File: src/rtl/pipelined_alu_stream.sv
// Tagged two-operand ALU with a STAGES-deep valid/ready pipeline, global stall and synchronous flush.
// The result is computed at entry and then carried through the stages alongside its tag, op and flag.
module pipelined_alu_stream #(
  parameter int unsigned WIDTH   = 32,
  parameter int unsigned TAGBITS = 7,
  parameter int unsigned STAGES  = 3
) (
  input  logic               clk,
  input  logic               reset,
  input  logic               flush,
  input  logic               in_valid,
  output logic               in_ready,
  input  logic [TAGBITS-1:0] in_tag,
  input  logic [2:0]         in_op,
  input  logic [WIDTH-1:0]   a,
  input  logic [WIDTH-1:0]   b,
  output logic               out_valid,
  input  logic               out_ready,
  output logic [WIDTH-1:0]   res,
  output logic [TAGBITS-1:0] out_tag,
  output logic [2:0]         out_op,
  output logic               out_ovf
);

  typedef enum logic [2:0] {
    OP_NOP  = 3'd0,
    OP_ADD  = 3'd1,
    OP_SUB  = 3'd2,
    OP_MULT = 3'd3,
    OP_AND  = 3'd4,
    OP_OR   = 3'd5,
    OP_XOR  = 3'd6,
    OP_RSVD = 3'd7
  } op_e;

  logic                 adv;
  logic                 accept;
  logic [WIDTH:0]       sum;
  logic [2*WIDTH-1:0]   prod;
  logic [WIDTH-1:0]     alu_res;
  logic                 alu_ovf;

  logic [STAGES-1:0]              vld_q, vld_d;
  logic [STAGES-1:0][WIDTH-1:0]   res_q, res_d;
  logic [STAGES-1:0][TAGBITS-1:0] tag_q, tag_d;
  logic [STAGES-1:0][2:0]         op_q,  op_d;
  logic [STAGES-1:0]              ovf_q, ovf_d;

  always_comb begin
    sum     = {1'b0, a} + {1'b0, b};
    prod    = {{WIDTH{1'b0}}, a} * {{WIDTH{1'b0}}, b};
    alu_res = '0;
    alu_ovf = 1'b0;
    case (op_e'(in_op))
      OP_ADD:  begin alu_res = sum[WIDTH-1:0];  alu_ovf = sum[WIDTH];          end
      OP_SUB:  begin alu_res = a - b;           alu_ovf = (a < b);             end
      OP_MULT: begin alu_res = prod[WIDTH-1:0]; alu_ovf = |prod[2*WIDTH-1:WIDTH]; end
      OP_AND:  alu_res = a & b;
      OP_OR:   alu_res = a | b;
      OP_XOR:  alu_res = a ^ b;
      default: begin alu_res = '0; alu_ovf = 1'b0; end
    endcase
  end

  // The whole pipe moves in lockstep; a stalled output freezes every stage.
  always_comb begin
    adv      = !vld_q[STAGES-1] || out_ready;
    in_ready = adv && !flush;
    accept   = in_valid && in_ready;

    vld_d = vld_q;
    res_d = res_q;
    tag_d = tag_q;
    op_d  = op_q;
    ovf_d = ovf_q;

    if (adv) begin
      for (int unsigned i = 1; i < STAGES; i++) begin
        vld_d[i] = vld_q[i-1];
        res_d[i] = res_q[i-1];
        tag_d[i] = tag_q[i-1];
        op_d[i]  = op_q[i-1];
        ovf_d[i] = ovf_q[i-1];
      end
      vld_d[0] = accept;
      if (accept) begin
        res_d[0] = alu_res;
        tag_d[0] = in_tag;
        op_d[0]  = in_op;
        ovf_d[0] = alu_ovf;
      end
    end

    if (flush) vld_d = '0;
  end

  always_ff @(posedge clk or negedge reset) begin
    if (!reset) begin
      vld_q <= '0;
      res_q <= '0;
      tag_q <= '0;
      op_q  <= '0;
      ovf_q <= '0;
    end else begin
      vld_q <= vld_d;
      res_q <= res_d;
      tag_q <= tag_d;
      op_q  <= op_d;
      ovf_q <= ovf_d;
    end
  end

  assign out_valid = vld_q[STAGES-1];
  assign res       = res_q[STAGES-1];
  assign out_tag   = tag_q[STAGES-1];
  assign out_op    = op_q[STAGES-1];
  assign out_ovf   = ovf_q[STAGES-1];

endmodule

File: config.mk
export PLATFORM = ihp-sg13g2
export DESIGN_NAME = pipelined_alu_stream
export DESIGN_NICKNAME = d
export VERILOG_FILES = /design/src/rtl/pipelined_alu_stream.sv
export SDC_FILE = /design/constraint.sdc
export NUM_CORES = 2
export LEC_CHECK = 0
export BUFFER_PORTS_ARGS = -buffer_cell sg13g2_buf_2
export CAP_MARGIN = 20
export CORE_MARGIN = 24
export CORE_UTILIZATION = 51
export CTS_CLUSTER_SIZE = 8
export DETAILED_ROUTE_END_ITERATION = 12
export PLACE_DENSITY = 0.65
export SYNTH_ARGS = -nofsm -noshare
export SYNTH_HDL_FRONTEND = slang
export SYNTH_SLANG_ARGS = --single-unit
File: constraint.sdc
create_clock -name clk -period 16.5 [get_ports clk]
set_input_delay 3.3 -clock clk [delete_from_list [all_inputs] [get_ports clk]]
set_output_delay 3.3 -clock clk [all_outputs]
set_load 0.01 [all_outputs]
======== Yosys cells after proc, flatten, opt, wreduce, memory -nomap -nowiden ========
Cells that the tools add are included.
operators by class
  add/sub/neg operators ................... 2
  multipliers ............................. 1
  $lt $le $gt $ge ......................... 1
  equal/unequal tests ..................... 6
  mux-type cells .......................... 4
  bitwise logic cells ..................... 3
  reductions and logical operators ........ 8
operators with widths
  operator            number
  $pmux 32 s6         1
  $mul 32x32->64      1
  $add 32x32->33      1
  $and 32x32->32      1
  $lt 32x32->1        1
  $or 32x32->32       1
  $reduce_or 32->1    1
  $sub 32x32->32      1
  $xor 32x32->32      1
  $eq 3x3->1 const B  3
  $eq 3x2->1 const B  2
  $mux 3              2
  $eq 3x1->1 const B  1
  $pmux 1 s3          1
  $logic_and 1x1->1   2
  $logic_not 1->1     2
  $reduce_and 2->1    1
  $reduce_bool 2->1   1
  $logic_or 1x1->1    1
storage, ports and cells
  register bits after elaboration ......... 132
  bits of input ports ..................... 79
  output and inout port bits .............. 45
  word-level logic and storage cells ...... 37

======== Logic depth before layout (Yosys ltp) ========
  depth in word-level cells ............... 6
  gate-level depth with buffers ........... 43

======== Worst setup path after synthesis ========
OpenSTA, ideal clock, no wires.
  kind .................................... input-to-reg
  from .................................... input b[24]
  to ...................................... register ovf_q[0]
  setup time .............................. 0.124 ns
  arrival ................................. 7.499 ns
  data required time ...................... 16.376 ns
  path slack .............................. 8.876 ns
  stages on the path ...................... 39
  path buffers ............................ 11
  cells stage by stage .................... buf_8 > buf_16 > buf_16 > buf_16 > buf_16 > buf_8 > buf_16 > nand2_1 > xor2_1 > xnor2_1 > xnor2_1 > xnor2_1 > xnor2_1 > and2_1 > buf_2 > inv_1 > a21oi_1 > o21ai_1 > (+3 left out) > nand2b_1 > buf_1 > and2_1 > buf_1 > and2_1 > buf_1 > nor2b_1 > a221oi_1 > nand3_1 > nor4_2 > nand4_1 > or4_1 > nor4_1 > nand4_1 > or4_1 > nor4_2 > a21o_1 > a22oi_1
on the way
  cells in the longest elaborated chain, start to end .. 3
  elaborated cells on any way between the ends .. 5
  those cells by class .................... add/sub (1); mul (1); order compare (1); mux (1); reduce/logical (1)
RTL lines
  item                  line  text
  from (decl)           16    input logic [WIDTH-1:0] b,
  $mul 32x32->64        51    prod = {{WIDTH{1'b0}}, a} * {{WIDTH{1'b0}}, b};
  $reduce_or 32->1      57    OP_MULT: begin alu_res = prod[WIDTH-1:0]; alu_ovf = |prod[2*WIDTH-1:WIDTH]; end
  $pmux 1 s3 *          54    case (op_e'(in_op))
  to (signal assigned)  109   ovf_q <= ovf_d;
  to (decl)             47    logic [STAGES-1:0] ovf_q, ovf_d;
Every way passes the cells marked *; elsewhere a longest branch is shown, timed or not.
A chain may end at the register's enable or synchronous reset.

======== Worst setup path in the final report ========
  from .................................... input b[22]
  to ...................................... register ovf_q[0]
Same word-level chain as after synthesis.

==> results.py <==
metrics = {
    "status": {
        "status": "finished, violations left",
        "violations": "fanout limit",
    },
    "synth": {
        "synth_flop_cell": "dfrbpq_1",
        "synth_area_leader_cell": "xnor2_1",
        "muxShareOfSynthArea": 0.0230,
        "synthTopCellsByArea": "xnor2_1 (18%), nand2_1 (10%), o21ai_1 (8.3%)",
        "yosysSeqAreaShare": 0.0562,
        "netlist_area_sq_um": 115000,
        "syn_nets": 10300,
        "ys_seq_elements": 132,
        "synth_common_cells": "nand2_1 (1649), xnor2_1 (1392), o21ai_1 (1050)",
        "synth_cell_type_count": 40,
        "ys.warnings.count": 1,
        "synthSimpleGateAreaFrac": 0.302,
        "synthXorXnorAreaFrac": 0.235,
        "synth_cells": 10200,
        "syn_avg_cell_area_sq_um": 11.3,
        "synth_comb_area_leader": "simple AND/OR/NAND/NOR gates",
        "synth.most_common_cell": "nand2_1",
        "synth_top_area_share": 0.175,
        "synth-compound-area-share": 0.207,
    },
    "sta": {
        "hold_viol_final": 0,
        "skew_ns": 0.0211,
        "relSlewSlack": 0.784,
        "tns_ns": 0,
        "fin_crit_sh": 0.572,
        "setup_viol": 0,
        "drv_fanout": 1,
        "fmax_mhz": 106,
        "worstMarginPinSlew_ns": 0.540,
        "finalMaxSlewViolations": 0,
        "fin_crit_ns": 9.44,
        "rsz0062_at_grt": "false",
    },
    "global_route": {
        "grt_remaining_overflow": 0,
        "gr-usage-metal4": 0.00498,
        "metal2_usage": 0.282,
        "use_metal3": 0.202,
        "grt_pass1_wl_microns": 403000,
        "grt_start_max_net_pins": 17,
        "busiest_layer": "Metal2",
        "track_usage": 0.121,
        "grt_pass1_vias": 60200,
        "antenna_found_initial": 2,
    },
    "layout": {
        "final_area_sq_um": 105000,
        "multiInputGateArea_sq_um": 88300,
        "fill_cells": 14300,
        "seqCellArea_sq_um": 6470,
        "nNetsFinal": 9785,
        "n_antenna_cell": 0,
        "syn2layout_area_growth_pct": -9.07,
        "layout-drive-gt1-share": 0.0263,
    },
    "die": {
        "die_h_microns": 523,
        "die_w_microns": 523,
        "core_sq_um": 225000,
        "dieArea_sq_um": 274000,
        "fp-row-count": 125,
        "n_tap_cell": 0,
        "io_pins": 124,
        "initial_core_util": 0.513,
    },
    "detailed_routing": {
        "wirelength_microns": 267000,
        "num_vias": 65600,
        "detail-route-antenna-nets": 0,
        "first_iter_violations": 4686,
        "post_drt_wl_per_cell_microns": 27.5,
        "first_pass_iters": 5,
        "drc": 0,
        "routed_via_density": 6.76,
    },
    "critical_path": {
        "cp-end-kind": "flip-flop",
        "timing_worst_setup_path_type": "in -> reg",
        "startpoint": "b[22]",
        "crit_top_cell": "buf_1",
        "worst-endpoint-arrival_ns": 9.60,
        "crit_slowest_cell": "buf_1",
        "r2r-start": "vld_q[2]",
        "crit_path_max_fanout": 8,
        "start_kind": "input pin",
        "cp.required_ns": 16.66,
        "cpPeakStageDelay_ns": 0.30,
    },
    "clock_tree": {
        "cts_max_path_buffers": 3,
        "htreeDepth": 5,
        "cts_sinks": 132,
        "cts_tree": "done",
        "cts_root_buffer": "buf_16",
        "clock_latency_ns": 0.29,
        "cts_setup_buffers": 0,
        "cts_hold_buf": 0,
        "clkTransAtPathRegs_ns": 0.02,
        "cts_resized": 0,
        "numCtsBuffers": 49,
    },
    "placed_design": {
        "port_buffers": 123,
        "place_congestion": 0.546,
        "dpl.hpwl_microns": 231000,
        "postPlaceCellArea_sq_um": 102000,
    },
    "worst_hold_path": {
        "holdCritStartpoint": "res_q[38]",
        "hp-class": "reg -> reg",
    },
    "job": {
        "maxCapViolCount": 0,
    },
}
==> layer usage <==
layer / part of all wire / wire length (microns)
Metal2: 0.47 / 126000
Metal5: 0.0020 / 526
Metal3: 0.46 / 122000
Metal4: 0.070 / 18700
==> cells in the final DEF, fill, tap and decap left out, types with 46 or more instances in the layout <==
master and n:
xnor2_1 1392, and2_1 248, a21oi_1 545, o21ai_1 1050, nor2b_1 127, a22oi_1 343, nand2_1 1649, inv_1 241
nand3_1 234, or3_1 88, mux2_1 144, buf_16 49, nor2_1 581, nand3b_1 47, nor3_1 142, or2_1 222
a21o_1 278, dfrbpq_1 132, xor2_1 474, buf_2 123, buf_1 729, nand2b_1 209, nand4_1 283, and4_1 46
and3_1 80, a221oi_1 123
==> cells by family (layout without fill, tap and decap cells) <==
family,after synthesis,after routing
AOI/OAI and AO/OA,2359,2359
buffers and inverters,1669,1144
and+or+nand+nor,4062,4062
DFF,132,132
muxes,145,145
xor gates and xnor gates,1866,1866
==> cell type report <==
type | instances | share of cell area
multi-input cells | 8432 | 0.843
clock buffers | 49 | 0.0212
flip-flops and latches | 132 | 0.0617
inverters | 239 | 0.0125
clock inverters | 4 | 0.000208
repair buffers | 852 | 0.0612
==> worst max-delay path, delay by kind of cell <==
| family | cells | cell delay, ns |
|---|---|---|
| and+or+nand+nor | 10 | 1.80 |
| xor gates and xnor gates | 9 | 1.73 |
| AOI/OAI and AO/OA | 7 | 0.90 |
| buffers and inverters | 9 | 1.87 |
==> flip-flops by register name, summed over array words and instances, names as in the netlist <==
register	flops
res_q	64
ovf_q	3
vld_q	3
op_q	6
out_tag	7
res	32
out_op	3
tag_q	14
==> worst paths after layout <==
check / end / slack (ns) / cells past startpoint
setup / recovery: ovf_q[0] / 7.06 / 35
hold / removal: res_q[38] / 0.28 / 2
setup reg to reg: ovf_q[0] / 13.47 / 15
hold reg to reg: res_q[38] / 0.28 / 2
max in group asynchronous: res_q[29] / 12.30 / 5
min in group asynchronous: vld_q[2] / 3.24 / 1
==> stage by stage <==
stage	hold WS [ns]	instances	util	setup slack, ns
2_1_floorplan	0.262	10200	-	8.88
5_1_grt	0.271	9708	0.466	6.59
6_report	0.277	9708	0.466	7.06
4_1_cts	0.284	9708	0.466	7.17
3_3_place_gp	0.278	9655	0.456	7.00
3_5_place_dp	0.278	9655	0.456	6.87
Power is not shown: default switching activity piles up to over one toggle a cycle in this logic, so the estimate is an artifact.
